### config.mk
export PLATFORM = ihp-sg13g2
export DESIGN_NAME = mul_div_unit_flat
export DESIGN_NICKNAME = d
export VERILOG_FILES = /design/src/rtl/mul_div_unit_if.sv /design/src/rtl/mul_div_unit.sv /design/src/flat_wrapper.sv
export SDC_FILE = /design/constraint.sdc
export NUM_CORES = 1
export LEC_CHECK = 0
export ABC_AREA = 0
export CAP_MARGIN = 20
export CORE_ASPECT_RATIO = 1.75
export CORE_MARGIN = 30
export CORE_UTILIZATION = 45
export DETAILED_ROUTE_END_ITERATION = 10
export DONT_BUFFER_PORTS = 1
export PLACE_DENSITY = 0.63
export SYNTH_ARGS = -nofsm -noshare
export SYNTH_HDL_FRONTEND = slang
export SYNTH_SLANG_ARGS = --single-unit
### constraint.sdc
create_clock -name clk -period 4 [get_ports clk]
set_input_delay 1 -clock clk [delete_from_list [all_inputs] [get_ports clk]]
set_output_delay 1 -clock clk [all_outputs]
set_load 0.01 [all_outputs]
### src/rtl/mul_div_unit_if.sv
// Request/result bundle between the issuing pipeline stage and the multiply/divide unit.
// The issuing stage is the master; the unit is the slave.
interface mul_div_unit_if;
    logic        start;
    logic [1:0]  op;
    logic [31:0] operand_a;
    logic [31:0] operand_b;
    logic        hi_we;
    logic        lo_we;
    logic [31:0] wdata;
    logic        busy;
    logic        done;
    logic [31:0] hi;
    logic [31:0] lo;

    modport master (
        output start, op, operand_a, operand_b, hi_we, lo_we, wdata,
        input  busy, done, hi, lo
    );

    modport slave (
        input  start, op, operand_a, operand_b, hi_we, lo_we, wdata,
        output busy, done, hi, lo
    );
endinterface

### src/rtl/mul_div_unit.sv
// Iterative 32-bit multiply/divide unit with HI/LO registers (MULTU, MULT, DIVU, DIV, MTHI, MTLO).
// One shift-add or restoring shift-subtract step per clock; the result lands 33 edges after start.
module mul_div_unit (
    input  logic             clk,
    input  logic             rst_n,
    mul_div_unit_if.slave    bus,
    output logic [1:0]       dbg_state
);

    // Handshake: start is a valid-only request, accepted on any edge where the FSM is IDLE
    // (busy low, including the cycle done is high); a start seen while busy is dropped, never queued.
    typedef enum logic [1:0] {
        IDLE   = 2'd0,
        CALC   = 2'd1,
        FINISH = 2'd2
    } state_t;

    state_t      state;
    state_t      next_state;
    logic [5:0]  count;
    logic        is_div;
    logic        neg_lo;
    logic        neg_hi;
    logic [31:0] opnd;
    logic [63:0] acc;
    logic        busy_q;
    logic        done_q;
    logic [31:0] hi_q;
    logic [31:0] lo_q;

    logic        accept;
    logic        is_signed;
    logic        a_neg;
    logic        b_neg;
    logic [31:0] a_mag;
    logic [31:0] b_mag;
    logic        b_zero;

    logic [32:0] mul_sum;
    logic [32:0] div_shift;
    logic        div_ge;
    logic [31:0] div_rem;
    logic [63:0] acc_step;

    logic [63:0] prod_fix;
    logic [31:0] quo_fix;
    logic [31:0] rem_fix;

    assign accept    = (state == IDLE) && bus.start;
    assign is_signed = bus.op[0];
    assign a_neg     = is_signed & bus.operand_a[31];
    assign b_neg     = is_signed & bus.operand_b[31];
    assign a_mag     = a_neg ? (32'd0 - bus.operand_a) : bus.operand_a;
    assign b_mag     = b_neg ? (32'd0 - bus.operand_b) : bus.operand_b;
    assign b_zero    = (bus.operand_b == 32'd0);

    always_comb begin
        next_state = state;
        case (state)
            IDLE:    if (bus.start) next_state = CALC;
            CALC:    if (count == 6'd31) next_state = FINISH;
            FINISH:  next_state = IDLE;
            default: next_state = IDLE;
        endcase
    end

    // Multiply: acc = {partial, multiplier}; the multiplier bit under test is acc[0].
    // Divide:   acc = {remainder, dividend/quotient}; quotient bits shift in from the right.
    always_comb begin
        mul_sum   = {1'b0, acc[63:32]} + (acc[0] ? {1'b0, opnd} : 33'd0);
        div_shift = {acc[63:32], acc[31]};
        div_ge    = (div_shift >= {1'b0, opnd});
        div_rem   = div_shift[31:0] - opnd;
        acc_step  = acc;
        if (is_div) begin
            acc_step = {(div_ge ? div_rem : div_shift[31:0]), acc[30:0], div_ge};
        end else begin
            acc_step = {mul_sum, acc[31:1]};
        end
    end

    // Divide by zero leaves quotient all ones and remainder = |a|; neg_lo is cleared for it
    // at capture so only the remainder picks up the dividend's sign, which restores operand_a.
    always_comb begin
        prod_fix = neg_lo ? (64'd0 - acc) : acc;
        quo_fix  = neg_lo ? (32'd0 - acc[31:0]) : acc[31:0];
        rem_fix  = neg_hi ? (32'd0 - acc[63:32]) : acc[63:32];
    end

    always_ff @(posedge clk or negedge rst_n) begin
        if (!rst_n) begin
            state  <= IDLE;
            busy_q <= 1'b0;
            done_q <= 1'b0;
        end else begin
            state  <= next_state;
            busy_q <= (next_state != IDLE);
            done_q <= (state == FINISH);
        end
    end

    always_ff @(posedge clk or negedge rst_n) begin
        if (!rst_n) begin
            count  <= 6'd0;
            is_div <= 1'b0;
            neg_lo <= 1'b0;
            neg_hi <= 1'b0;
            opnd   <= 32'd0;
            acc    <= 64'd0;
        end else begin
            if (accept) begin
                count  <= 6'd0;
                is_div <= bus.op[1];
                if (bus.op[1]) begin
                    neg_lo <= (a_neg ^ b_neg) & ~b_zero;
                    neg_hi <= a_neg;
                    opnd   <= b_mag;
                    acc    <= {32'd0, a_mag};
                end else begin
                    neg_lo <= a_neg ^ b_neg;
                    neg_hi <= 1'b0;
                    opnd   <= a_mag;
                    acc    <= {32'd0, b_mag};
                end
            end else if (state == CALC) begin
                count <= (count == 6'd31) ? 6'd0 : count + 6'd1;
                acc   <= acc_step;
            end
        end
    end

    // Only the FINISH edge or an IDLE move-to write may touch HI/LO; start takes priority over MT.
    always_ff @(posedge clk or negedge rst_n) begin
        if (!rst_n) begin
            hi_q <= 32'd0;
            lo_q <= 32'd0;
        end else if (state == FINISH) begin
            if (is_div) begin
                hi_q <= rem_fix;
                lo_q <= quo_fix;
            end else begin
                hi_q <= prod_fix[63:32];
                lo_q <= prod_fix[31:0];
            end
        end else if ((state == IDLE) && !bus.start) begin
            if (bus.hi_we) hi_q <= bus.wdata;
            if (bus.lo_we) lo_q <= bus.wdata;
        end
    end

    assign bus.busy  = busy_q;
    assign bus.done  = done_q;
    assign bus.hi    = hi_q;
    assign bus.lo    = lo_q;
    assign dbg_state = state;

endmodule

### src/flat_wrapper.sv
// flat-port wrapper written by rule: the top's interface ports become plain ports
module mul_div_unit_flat 
  (clk, rst_n, dbg_state, bus_start, bus_op, bus_operand_a, bus_operand_b, bus_hi_we, bus_lo_we, bus_wdata, bus_busy, bus_done, bus_hi, bus_lo);
  mul_div_unit_if bus_i ();
  input  logic clk;
  input  logic rst_n;
  output logic [1:0] dbg_state;
  input wire logic [$bits(bus_i.start)-1:0] bus_start;
  input wire logic [$bits(bus_i.op)-1:0] bus_op;
  input wire logic [$bits(bus_i.operand_a)-1:0] bus_operand_a;
  input wire logic [$bits(bus_i.operand_b)-1:0] bus_operand_b;
  input wire logic [$bits(bus_i.hi_we)-1:0] bus_hi_we;
  input wire logic [$bits(bus_i.lo_we)-1:0] bus_lo_we;
  input wire logic [$bits(bus_i.wdata)-1:0] bus_wdata;
  output wire logic [$bits(bus_i.busy)-1:0] bus_busy;
  output wire logic [$bits(bus_i.done)-1:0] bus_done;
  output wire logic [$bits(bus_i.hi)-1:0] bus_hi;
  output wire logic [$bits(bus_i.lo)-1:0] bus_lo;
  assign bus_i.start = bus_start;
  assign bus_i.op = bus_op;
  assign bus_i.operand_a = bus_operand_a;
  assign bus_i.operand_b = bus_operand_b;
  assign bus_i.hi_we = bus_hi_we;
  assign bus_i.lo_we = bus_lo_we;
  assign bus_i.wdata = bus_wdata;
  assign bus_busy = bus_i.busy;
  assign bus_done = bus_i.done;
  assign bus_hi = bus_i.hi;
  assign bus_lo = bus_i.lo;
  mul_div_unit u_core (.clk(clk), .rst_n(rst_n), .bus(bus_i), .dbg_state(dbg_state));
endmodule
### ihp-sg13g2_excerpts/config.mk
# Excerpt of ihp-sg13g2/config.mk
# The design's config.mk overrides what is set with ?=.
export DONT_USE_CELLS += \
sg13g2_lgcp_1 \
sg13g2_sighold \
sg13g2_slgcp_1 \
sg13g2_dfrbp_2
export IO_PLACER_V ?= Metal2
export IO_PLACER_H ?= Metal3
export CORE_MARGIN ?= 17.5
export PLACE_DENSITY ?= 0.65
export MIN_ROUTING_LAYER    ?= Metal2
export MAX_ROUTING_LAYER    ?= Metal5
### ihp-sg13g2_excerpts/tech.lef
# Excerpt of ihp-sg13g2/lef/sg13g2_tech.lef
LAYER Metal1
  TYPE ROUTING ;
  DIRECTION HORIZONTAL ;
  PITCH 0.42 ;
  WIDTH 0.16 ;
END Metal1
LAYER Metal2
  TYPE ROUTING ;
  DIRECTION VERTICAL ;
  PITCH 0.48 ;
  WIDTH 0.20 ;
END Metal2
LAYER Metal3
  TYPE ROUTING ;
  DIRECTION HORIZONTAL ;
  PITCH 0.42 ;
  WIDTH 0.20 ;
END Metal3
LAYER Metal4
  TYPE ROUTING ;
  DIRECTION VERTICAL ;
  PITCH 0.48 ;
  WIDTH 0.20 ;
END Metal4
LAYER Metal5
  TYPE ROUTING ;
  DIRECTION HORIZONTAL ;
  PITCH 0.42 ;
  WIDTH 0.20 ;
END Metal5
# Excerpt of ihp-sg13g2/lef/sg13g2_stdcell.lef
SITE CoreSite
  CLASS CORE ;
  SIZE 0.48 BY 3.78 ;
END CoreSite
### ihp-sg13g2_excerpts/setRC.tcl
# Excerpt of ihp-sg13g2/setRC.tcl
# kohm/um and pF/um, for estimates until the routed wires are extracted.
set_layer_rc -layer Metal2 -resistance 2.53519E-03 -capacitance 1.69121E-04
set_layer_rc -layer Metal3 -resistance 1.54329E-03 -capacitance 1.82832E-04
set_layer_rc -layer Metal4 -resistance 6.31424E-04 -capacitance 1.66454E-04
set_layer_rc -layer Metal5 -resistance 6.84051E-04 -capacitance 8.57431E-05
set_wire_rc -signal -resistance 2.07259E-03 -capacitance 1.73072E-04
set_wire_rc -clock -resistance 2.48603E-03 -capacitance 1.44812E-04
### ihp-sg13g2_excerpts/cells.lib
/* Excerpt of the cell library that the flow read, with its values unchanged. Cells: for some kinds
   of gate, the type with the most instances after synthesis of run 1. Some cells of the worst setup
   path after synthesis of run 1 are included. Some of that path's arcs have their delay table, with
   only the index points near the path's slews and loads. The other tables are samples, cut to their
   first index points. Everything else is left out. */
/* ihp-sg13g2/lib/sg13g2_stdcell_typ_1p20V_25C.lib */
library (sg13g2_stdcell_typ_1p20V_25C) {
  delay_model : table_lookup;
  capacitive_load_unit (1,pf);
  leakage_power_unit : "1pW";
  time_unit : "1ns";
  voltage_unit : "1V";
  nom_temperature : 25;
  nom_voltage : 1.2;
  operating_conditions (sg13g2_stdcell_typ_1p20V_25C) {
    process : 1;
    temperature : 25;
    voltage : 1.2;
  }
  power_lut_template (POWER_7x7ds1) {
    variable_1 : input_transition_time;
    variable_2 : total_output_net_capacitance;
  }
  lu_table_template (TIMING_DELAY_7x7ds1) {
    variable_1 : input_net_transition;
    variable_2 : total_output_net_capacitance;
  }
  cell (sg13g2_and2_1) {
    area : 9.072;
    pin (X) {
      direction : "output";
      function : "(A*B)";
      timing () {
        related_pin : "B";
        timing_sense : positive_unate;
        timing_type : combinational;
        cell_fall (TIMING_DELAY_7x7ds1) {
          index_1 ("0.0186, 0.0966");
          index_2 ("0.001, 0.0234, 0.039");
          values ( \
            "0.0614448, 0.117965, 0.153018", \
            "0.0973659, 0.155017, 0.190214" \
          );
        }
      }
    }
    pin (A) {
      direction : "input";
      capacitance : 0.00254256;
    }
    pin (B) {
      direction : "input";
      capacitance : 0.00253612;
    }
  }
  cell (sg13g2_buf_1) {
    area : 7.2576;
    cell_leakage_power : 110.317;
    pin (X) {
      direction : "output";
      function : "A";
    }
    pin (A) {
      direction : "input";
      capacitance : 0.00226339;
    }
  }
  cell (sg13g2_buf_4) {
    area : 14.5152;
    pin (X) {
      direction : "output";
      function : "A";
      timing () {
        related_pin : "A";
        timing_sense : positive_unate;
        timing_type : combinational;
        cell_fall (TIMING_DELAY_7x7ds1) {
          index_1 ("0.0186, 0.0966");
          index_2 ("0.001, 0.0936");
          values ( \
            "0.0624446, 0.126646", \
            "0.0998451, 0.165055" \
          );
        }
      }
    }
    pin (A) {
      direction : "input";
      capacitance : 0.00370215;
    }
  }
  cell (sg13g2_mux2_1) {
    area : 18.144;
    pin (X) {
      direction : "output";
      function : "(!S*A0)+(S*A1)";
      timing () {
        related_pin : "A0";
        timing_sense : positive_unate;
        timing_type : combinational;
        cell_fall (TIMING_DELAY_7x7ds1) {
          index_1 ("0.0186, 0.0966");
          index_2 ("0.001, 0.0234");
          values ( \
            "0.0971854, 0.171616", \
            "0.128783, 0.204304" \
          );
        }
      }
    }
    pin (A0) {
      direction : "input";
      capacitance : 0.00278055;
    }
    pin (A1) {
      direction : "input";
      capacitance : 0.00288461;
    }
    pin (S) {
      direction : "input";
      capacitance : 0.00505031;
    }
  }
  cell (sg13g2_nand2_1) {
    area : 7.2576;
    cell_leakage_power : 81.2456;
    pin (Y) {
      direction : "output";
      function : "!(A*B)";
    }
    pin (A) {
      direction : "input";
      capacitance : 0.00288593;
    }
    pin (B) {
      direction : "input";
      capacitance : 0.00297812;
    }
  }
  cell (sg13g2_nand2b_2) {
    area : 14.5152;
    pin (Y) {
      direction : "output";
      function : "!(!A_N*B)";
      timing () {
        related_pin : "B";
        timing_sense : negative_unate;
        timing_type : combinational;
        cell_fall (TIMING_DELAY_7x7ds1) {
          index_1 ("0.0186, 0.0966, 0.174");
          index_2 ("0.001, 0.0468, 0.078");
          values ( \
            "0.0274965, 0.129096, 0.195818", \
            "0.0485484, 0.170376, 0.237851", \
            "0.0602434, 0.206255, 0.277839" \
          );
        }
      }
    }
    pin (A_N) {
      direction : "input";
      capacitance : 0.00219968;
    }
    pin (B) {
      direction : "input";
      capacitance : 0.00561566;
    }
  }
  cell (sg13g2_nor4_2) {
    area : 21.7728;
    pin (Y) {
      direction : "output";
      function : "!(A+B+C+D)";
      timing () {
        related_pin : "D";
        timing_sense : negative_unate;
        timing_type : combinational;
        cell_rise (TIMING_DELAY_7x7ds1) {
          index_1 ("0.0186, 0.0966");
          index_2 ("0.001, 0.0468");
          values ( \
            "0.0622659, 0.339914", \
            "0.0865372, 0.365531" \
          );
        }
      }
    }
    pin (A) {
      direction : "input";
      capacitance : 0.00575888;
    }
    pin (B) {
      direction : "input";
      capacitance : 0.00571716;
    }
    pin (C) {
      direction : "input";
      capacitance : 0.00567206;
    }
    pin (D) {
      direction : "input";
      capacitance : 0.00553397;
    }
  }
  cell (sg13g2_o21ai_1) {
    area : 9.072;
    cell_leakage_power : 126.64;
    pin (Y) {
      direction : "output";
      function : "!((A1+A2)*B1)";
      timing () {
        related_pin : "A2";
        timing_sense : negative_unate;
        timing_type : combinational;
        cell_rise (TIMING_DELAY_7x7ds1) {
          index_1 ("0.0186, 0.0966");
          index_2 ("0.001, 0.0234, 0.039");
          values ( \
            "0.0584838, 0.216364, 0.323736", \
            "0.0878974, 0.251992, 0.359716" \
          );
        }
      }
      internal_power () {
        related_pin : "B1";
        rise_power (POWER_7x7ds1) {
          index_1 ("0.0186, 0.0966, 0.174");
          index_2 ("0.001, 0.0234");
          values ( \
            "0.00172614, 0.00224959", \
            "0.00156982, 0.00200902", \
            "0.00172095, 0.00186158" \
          );
        }
      }
    }
    pin (A1) {
      direction : "input";
      capacitance : 0.00337155;
    }
    pin (A2) {
      direction : "input";
      capacitance : 0.0033406;
    }
    pin (B1) {
      direction : "input";
      capacitance : 0.00320963;
    }
  }
  cell (sg13g2_or3_1) {
    area : 12.7008;
    pin (X) {
      direction : "output";
      function : "(A+B+C)";
      timing () {
        related_pin : "C";
        timing_sense : positive_unate;
        timing_type : combinational;
        cell_fall (TIMING_DELAY_7x7ds1) {
          index_1 ("0.0966, 0.174");
          index_2 ("0.001, 0.0234");
          values ( \
            "0.141305, 0.216676", \
            "0.164365, 0.241043" \
          );
        }
      }
    }
    pin (A) {
      direction : "input";
      capacitance : 0.00259423;
    }
    pin (B) {
      direction : "input";
      capacitance : 0.00252763;
    }
    pin (C) {
      direction : "input";
      capacitance : 0.00240308;
    }
  }
}
The excerpt's cells in the synthesized netlist of run 1.
Cells by type: o21ai_1 (number 275, area of all instances 2494.8 um^2); nand2_1 (number 265, area of all instances 1923.3 um^2); buf_1 (number 241, area of all instances 1749.1 um^2); mux2_1 (number 128, area of all instances 2322.4 um^2); and2_1 (number 48, area of all instances 435.5 um^2); buf_4 (number 11, area of all instances 159.7 um^2); or3_1 (number 8, area of all instances 101.6 um^2); nor4_2 (number 6, area of all instances 130.6 um^2); nand2b_2 (number 1, area of all instances 14.5 um^2); other types (25) (number 1314, area of all instances 20141.5 um^2); all cells (number 2297, area of all instances 29473.0 um^2).

Cell delays on the worst setup path before layout of run 1. Ideal clock, no wire load.

Kind: input to register. Input arrival: 1.0000 ns.

Arcs: buf_4 (pins A->X, edge in and out fall->fall, input slew 0.0000 ns, fanout 4, load 0.0146 pF, cell delay 0.0629 ns); or4_1 (pins A->X, edge in and out fall->fall, input slew 0.0257 ns, fanout 1, load 0.0036 pF, cell delay 0.1986 ns); buf_4 (pins A->X, edge in and out fall->fall, input slew 0.0438 ns, fanout 4, load 0.0142 pF, cell delay 0.0837 ns); nor4_2 (pins C->Y, edge in and out fall->rise, input slew 0.0268 ns, fanout 3, load 0.0092 pF, cell delay 0.1433 ns); nand4_1 (pins D->Y, edge in and out rise->fall, input slew 0.1393 ns, fanout 3, load 0.0108 pF, cell delay 0.1988 ns); nor4_2 (pins C->Y, edge in and out fall->rise, input slew 0.1568 ns, fanout 6, load 0.0181 pF, cell delay 0.2337 ns); nand3b_1 (pins B->Y, edge in and out rise->fall, input slew 0.2202 ns, fanout 3, load 0.0083 pF, cell delay 0.1598 ns); or3_1 (pins C->X, edge in and out fall->fall, input slew 0.1169 ns, fanout 1, load 0.0036 pF, cell delay 0.1560 ns); buf_4 (pins A->X, edge in and out fall->fall, input slew 0.0370 ns, fanout 4, load 0.0142 pF, cell delay 0.0805 ns); nor4_2 (pins D->Y, edge in and out fall->rise, input slew 0.0266 ns, fanout 2, load 0.0087 pF, cell delay 0.1115 ns); nand2b_2 (pins B->Y, edge in and out rise->fall, input slew 0.1374 ns, fanout 2, load 0.0056 pF, cell delay 0.0683 ns); and2_1 (pins B->X, edge in and out fall->fall, input slew 0.0499 ns, fanout 1, load 0.0051 pF, cell delay 0.0862 ns); xnor2_1 (pins B->Y, edge in and out fall->fall, input slew 0.0289 ns, fanout 2, load 0.0055 pF, cell delay 0.0945 ns); mux2_1 (pins A0->X, edge in and out fall->fall, input slew 0.0536 ns, fanout 1, load 0.0032 pF, cell delay 0.1186 ns); o21ai_1 (pins A2->Y, edge in and out fall->rise, input slew 0.0364 ns, fanout 1, load 0.0014 pF, cell delay 0.0681 ns).

Arrival time: 2.8645 ns. Data required time: 3.8717 ns. Path slack: 1.0072 ns.

==> key figures, run 1 <==
Status
  • Status: finished with violations
  • Failing checks: max-fanout violations

CTS
  • CTS Buf Count: 49
  • TritonCTS clock tree: done
  • H-tree depth: 5
  • CTS resizes: 0
  • Hold_buf cts: 0
  • Clk buf depth: 3
  • Insertion delay to the later sink of the worst-skew pair: 0.32 ns
  • Postcts setup bufs: 0
  • Clock root buffer: buf_16
  • Clk sink count: 173
  • Reg clk slew, reported paths: 0.02 ns

Synthesis
  • Top post-synthesis cells by count: o21ai_1 (275), nand2_1 (265), buf_1 (241)
  • Compound-Gate Fraction of Synth Area: 19.2%
  • Post-synthesis mux area share: 7.88%
  • Largest family of logic cells by synthesized area: simple AND/OR/NAND/NOR gates
  • Post-Syn Instances: 2297
  • Post-synthesis simple-gate area fraction: 23.2%
  • Post-Synthesis Cell Area: around 29000 um2
  • Most instantiated library cell after synthesis: o21ai_1
  • Area contributors post-synth: dfrbpq_1 (29%), o21ai_1 (8.5%), xnor2_1 (8.3%)
  • Yosys cell types: 34
  • Synth Flop Type: dfrbpq_1
  • Synthesis-stage register bit count: 173
  • Yosys Warn Count: 1
  • Area leader, netlist: dfrbpq_1
  • Synth top area share: 28.8%
  • Post-synthesis xor/xnor area fraction: a little under an eighth
  • Mean post-synth cell area: 12.8 um2
  • Sequential area share after synthesis: 28.8%
  • Post-synth net total: 2400

Routing
  • Metal3 Wirelength: 34800 um
  • Drt wl/cell: approximately 36 um
  • Detailed Routing Iterations Pass 1: 5
  • Drt total wl: slightly above 80000 um
  • DRT iter0 DRCs: about 1300
  • Vias per inst: 7.24
  • Via count: 16400
  • Highest metal used: Metal5
  • Metal4 routed WL: 6820 um
  • Residual antenna-violating net count after detailed routing: 0
  • Drt drc: 0
  • Metal2 WL: 40100 um

GRT
  • Remaining Overflow, GRT: 0
  • Number of global-route vias before repair: 15300
  • Largest net degree at the start of global routing: 174
  • Initial antenna violation count: 0
  • All-Layer GR Usage: 10.4%
  • First-pass GRT wire length: 119000 um

Critical path
  • CP startpoint kind: register
  • CP Class: register to register
  • Req. time, crit path: 4.16 ns
  • Crit path max fanout: 8
  • CP arrival: 3.46 ns
  • Critical path capture point type: register

Timing
  • Slew Viols, Final: 0
  • Final Skew: 0.0327 ns
  • Hold Worst Slack: 0.272 ns
  • Setup TNS: 0 ns
  • Final Hold Fails: 0
  • Worst Setup Slack, final: 0.701 ns
  • Max-fanout violation count: 1
  • Max-Slew Margin vs Limit: 77.1%
  • Final setup vio count: 0
  • Unrepaired setup endpoints after global routing: false
  • Min Tclk post-route: 3.30 ns
  • Final worst-path cycle share: 82.5%
  • Fmax: 303 MHz
  • Worst slew pin tran: 0.574 ns

Finish
  • Ant diodes: 0
  • Fraction of layout cells with a size suffix above 1: 2.92%
  • Design Area, Final: between 30000 and 40000 um2
  • Final nets: 2354
  • Final core utilization: 47.6%
  • Syn-to-layout area delta: 4.73%
  • Fin cells: 2262

Place
  • Port Buffer Count: 0
  • Dpl cells: 2200
  • Hpwl dp: 66100 um
  • Setup slack after placement: 0.778 ns
  • Placed standard-cell area: 28600 um2
  • Routability cong.: 0.555

Floorplanning
  • Die Y: 399 um
  • # Taps: 0
  • Rows: 89
  • Top Ports: 171
  • Initial Util: between 40% and 50%
  • Die X: 253 um
  • Full die area: around 100000 um2
  • Core area: 64900 um2

Pwr
  • IR drop worst, VDD: 0.00762 V
  • P_leak: 2280 nW
  • Final Total Pwr: 13.6 mW
  • Cell Pwr Density: 442 nW/um2

Run
  • Max Cap Viol: 0

Min path
  • Worst min-delay path class: register to register
[area by class of cell]
| cell class | instances | area [um2] |
|---|---|---|
| clock buffer | 49 | 2220 |
| clock inverter | 13 | 70.8 |
| fill | 3956 | 34000 |
| inverter | 92 | 501 |
| multi-input combinational | 1747 | 18200 |
| sequential | 173 | 8480 |
| timing repair buffer | 188 | 1370 |
[routing by layer]
metal | vias up | global-route usage (%)
Metal1 | 7764 | -
Metal2 | 7762 | 26.4
Metal3 | 850 | 15.5
Metal4 | 4 | 1.10
Metal5 | - | 0
[power by group]
part / switching [mW] / internal (mW)
logic: 4.14 / 2.74
registers: 0.735 / 3.51
clock network: 0.734 / 1.78
[placed cells by master, fill, tap and decap left out, drive strengths merged]
master | synthesis | final
nor2 | 181 | 181
a21oi | 200 | 200
or2 | 28 | 28
inv | 92 | 105
or3 | 8 | 8
nand2 | 265 | 265
mux2 | 128 | 128
dfrbpq | 173 | 173
a22oi | 51 | 51
buf | 285 | 237
a221oi | 29 | 29
xor2 | 67 | 67
nand4 | 21 | 21
nor2b | 42 | 42
nand2b | 41 | 41
o21ai | 275 | 275
nand3b | 12 | 12
nor4 | 27 | 27
and2 | 49 | 49
a21o | 27 | 27
nand3 | 38 | 38
and4 | 5 | 5
nor3 | 60 | 60
xnor2 | 169 | 169
or4 | 11 | 11
and3 | 13 | 13
[kinds of logic (layout without fill, tap and decap cells)]
logic type	count (synthesis)	count (layout)
AND/OR/NAND/NOR	801	801
XOR/XNOR	236	236
multiplexers	128	128
AO/OA/AOI/OAI	582	582
flip-flops	173	173
buffers and inverters	377	342
[state kept, by name, summed over array words and instances (netlist names), 2 cells and up]
signal,count
u_core.count,6
u_core.opnd,32
u_core.dbg_state,2
u_core.bus.lo,32
u_core.acc,64
u_core.bus.hi,32
[critical path, stage by stage (launching register included)]
cell and delay [ns]:
dfrbpq_1 0.21, buf_1 0.23, buf_1 0.23, buf_1 0.20
buf_1 0.18, nand2_1 0.12, xnor2_1 0.14, nand3_1 0.15
a221oi_1 0.25, a21o_1 0.30, a221oi_1 0.18, o21ai_1 0.19
nand3_1 0.16, mux2_1 0.16, nor4_1 0.23, xnor2_1 0.14
o21ai_1 0.08
[final timing paths]
| check | startpoint | end | slack [ns] | cells after the start |
|---|---|---|---|---|
| worst max register to register | u_core.acc[0] | u_core.acc[58] | 0.70 | 16 |
| worst min register to register | u_core.count[5] | u_core.dbg_state[1] | 0.27 | 1 |
| max in group asynchronous | rst_n | u_core.acc[56] | 2.99 | 0 |
| min in group asynchronous | rst_n | u_core.acc[2] | 0.83 | 0 |
| worst max-delay path | u_core.acc[0] | u_core.acc[58] | 0.70 | 16 |
| worst min-delay path | u_core.count[5] | u_core.dbg_state[1] | 0.27 | 1 |
Note: power is estimated with default switching activity, not from simulation.
==> run 2, diff against run 1 <==
--- a/config.mk
+++ b/config.mk
@@ -5,14 +5,14 @@
 export SDC_FILE = /design/constraint.sdc
 export NUM_CORES = 1
 export LEC_CHECK = 0
-export ABC_AREA = 0
+export ABC_AREA = 1
 export CAP_MARGIN = 20
 export CORE_ASPECT_RATIO = 1.75
 export CORE_MARGIN = 30
 export CORE_UTILIZATION = 45
 export DETAILED_ROUTE_END_ITERATION = 10
 export DONT_BUFFER_PORTS = 1
-export PLACE_DENSITY = 0.63
+export PLACE_DENSITY = 0.66
 export SYNTH_ARGS = -nofsm -noshare
 export SYNTH_HDL_FRONTEND = slang
 export SYNTH_SLANG_ARGS = --single-unit
==> constraint.sdc (replaced) <==
create_clock -name clk -period 2.8 [get_ports clk]
set_input_delay 0.7 -clock clk [delete_from_list [all_inputs] [get_ports clk]]
set_output_delay 0.7 -clock clk [all_outputs]
set_load 0.01 [all_outputs]
==> key figures, run 2 <==
Timing
  • Unrepaired setup endpoints after global routing: true
  • Max-Slew Margin vs Limit: 81.2%
  • Hold Worst Slack: 0.271 ns
  • Final Skew: 0.0142 ns
  • Slew Viols, Final: 0
  • Max-fanout violation count: 1
  • Worst slew pin tran: 0.471 ns
  • Worst Setup Slack, final: -1.20 ns
  • Final worst-path cycle share: 143%
  • Fmax: 250 MHz
  • Final setup vio count: 101
  • Min Tclk post-route: 4.00 ns
  • Final Hold Fails: 0

Pwr
  • Clk pwr share: 27.3%
  • Internal: 8.65 mW
  • IR drop worst, VDD: 0.0165 V
  • Combinational share of power: 42.4%
  • Cell Pwr Density: about 390 nW/um2
  • P_sw: 4.64 mW
  • Seq pwr share: 30.3%
  • P_leak: 1610 nW
  • Final Total Pwr: 13.3 mW
  • Sw Ratio: roughly a third

Status
  • Failing checks: max-fanout violations, negative setup slack
  • Status: finished with violations

Routing
  • Vias per inst: 6.66
  • Drt wl/cell: between 30 and 40 um
  • Detailed Routing Iterations Pass 1: 5
  • Drt drc: 0
  • Via count: 19300
  • Drt total wl: 94200 um
  • DRT iter0 DRCs: 2112
  • Residual antenna-violating net count after detailed routing: 0

CTS
  • Clk buf depth: 3
  • H-tree depth: 5
  • TritonCTS clock tree: done
  • CTS Buf Count: 49
  • Clock root buffer: buf_16
  • Reg clk slew, reported paths: 0.02 ns
  • Insertion delay to the later sink of the worst-skew pair: 0.30 ns
  • Hold_buf cts: 0
  • Clk sink count: 173

Synthesis
  • Post-synth net total: about 2200
  • Yosys cell types: 31
  • Synth Flop Type: dfrbpq_1
  • Sequential area share after synthesis: 33.4%
  • Yosys Warn Count: 1
  • Area contributors post-synth: dfrbpq_1 (33%), nand2_1 (12%), nand3_1 (7.4%)
  • Mean post-synth cell area: 11.8 um2
  • Top post-synthesis cells by count: nand2_1 (416), inv_1 (210), nand3_1 (207)
  • Post-Synthesis Cell Area: between 20000 and 30000 um2
  • Most instantiated library cell after synthesis: nand2_1
  • Area leader, netlist: dfrbpq_1
  • Post-Syn Instances: 2142
  • Synthesis-stage register bit count: 173
  • Synth top area share: between 30% and 40%

Min path
  • HP Start: u_core.count[5]
  • Worst min-delay path class: register to register

Finish
  • Top reg by flops: u_core.acc
  • Commonest cells after routing, fill and taps aside: buf_1 (789), nand2_1 (338), nand3_1 (207)
  • Flip-flop count of the largest register after layout: 64
  • Ant diodes: 0
  • Most common cell after layout, fill and taps aside: buf_1
  • Syn-to-layout area delta: 33.1%
  • Final core utilization: 60.1%
  • Fraction of layout cells with a size suffix above 1: a little under an eighth
  • Final nets: 2991
  • Design Area, Final: 33800 um2

Floorplanning
  • Full die area: 89600 um2
  • Top Ports: roughly 170
  • Initial Util: around 45%
  • # Taps: 0
  • Die X: 239 um
  • Die Y: between 300 and 400 um
  • Rows: 83
  • Core area: between 50000 and 60000 um2

Critical path
  • CP startpoint kind: register
  • Worst path slowest cell: dfrbpq_2
  • CP Class: register to register
  • Critical Path End: u_core.acc[39]
  • CP arrival: 4.14 ns
  • Worst Setup SP: u_core.acc[0]
  • Register-to-Register Path Depth: between 40 and 50
  • End of the worst register-to-register path: u_core.acc[39]
  • Largest stage delay on the critical path: 0.19 ns
  • Reg2Reg Setup Slack: -1.20 ns
  • Crit path top cell by count: buf_1
  • Req. time, crit path: 2.94 ns
  • Crit path max fanout: 6
  • Launching point of the worst reg2reg path: u_core.acc[0]
  • Critical path capture point type: register

GRT
  • GR Util Metal3: 15.2%
  • First-pass GRT wire length: 131000 um
  • Remaining Overflow, GRT: 0
  • Metal2 usage: about 35%
  • Initial antenna violation count: 0
  • Largest net degree at the start of global routing: 174
  • All-Layer GR Usage: 13.2%
  • Metal4 usage in global routing: 6.25%
  • GR peak layer: Metal2
  • Number of global-route vias before repair: 17000

Place
  • Hpwl dp: 67600 um
  • Routability cong.: 0.566
  • Placed standard-cell area: 28100 um2
  • Port Buffer Count: 0

Run
  • Max Cap Viol: 0
[run 2: timing repair]
action / in CTS / in global routing
setup endpoints to repair: 87 / 104
pin swaps: 27 / 91
gates resized for setup: 59 / 122
setup buffers: 340 / 169
[run 2: stage by stage]
step	worst slack (ns)	cells	setup TNS (ns)
after detailed placement	-0.842	2463	-49.93
after CTS	-0.624	2865	-37.79
after floorplan	-0.683	2142	-19.38
after global routing	-1.38	2899	-91.71
final	-1.20	2899	-68.94
after global placement	-0.755	2463	-42.89
[run 2: kinds of logic (layout without fill, tap and decap cells)]
group	count (synthesis)	after routing	synth area share, %
AOI/OAI and AO/OA	465	465	18.0
and+or+nand+nor	1017	1017	33.1
xor gates and xnor gates	99	99	5.66
buffers and inverters	388	1145	9.88
DFF	173	173	33.4
[run 2: worst max-delay path: cells and delay by family (launching register included)]
family / cells / cell delay, ns
and+or+nand+nor: 7 / 0.71
buffers and inverters: 36 / 2.74
AOI/OAI and AO/OA: 2 / 0.21
DFF: 1 / 0.19
[run 2: how the worst min path moves through the flow]
stage	to	slack [ns]	cells after the start
6_report	u_core.count[5]	0.27	2
5_1_grt	u_core.count[5]	0.30	2
4_1_cts	u_core.count[5]	0.28	2
3_5_place_dp	u_core.count[5]	0.27	2
3_3_place_gp	u_core.count[5]	0.26	2
2_1_floorplan	u_core.count[5]	0.25	2
[run 2: routing by layer]
layer	vias up	wire length (um)
Metal1	8698	-
Metal5	-	178
Metal4	65	19700
Metal3	1698	30800
Metal2	8860	43500
[run 2: power by group through the flow]
stage | registers (mW) | clock network (mW) | logic, mW
2_1_floorplan | 3.79 | 0 | 2.88
3_5_place_dp | 4.03 | 0 | 4.18
5_1_grt | 4.07 | 3.73 | 6.10
6_report | 4.03 | 3.63 | 5.64
4_1_cts | 4.01 | 3.59 | 4.76
3_3_place_gp | 4.02 | 0 | 4.10
[run 2: final cells by class]
type                            count  area, um2
Clock buffer                       49       2220
Clock inverter                     13       70.8
Fill cell                        3082      22400
Inverter                          221       1340
Multi-Input combinational cell   1581      15000
Sequential cell                   173       8480
Timing Repair Buffer              862       6620
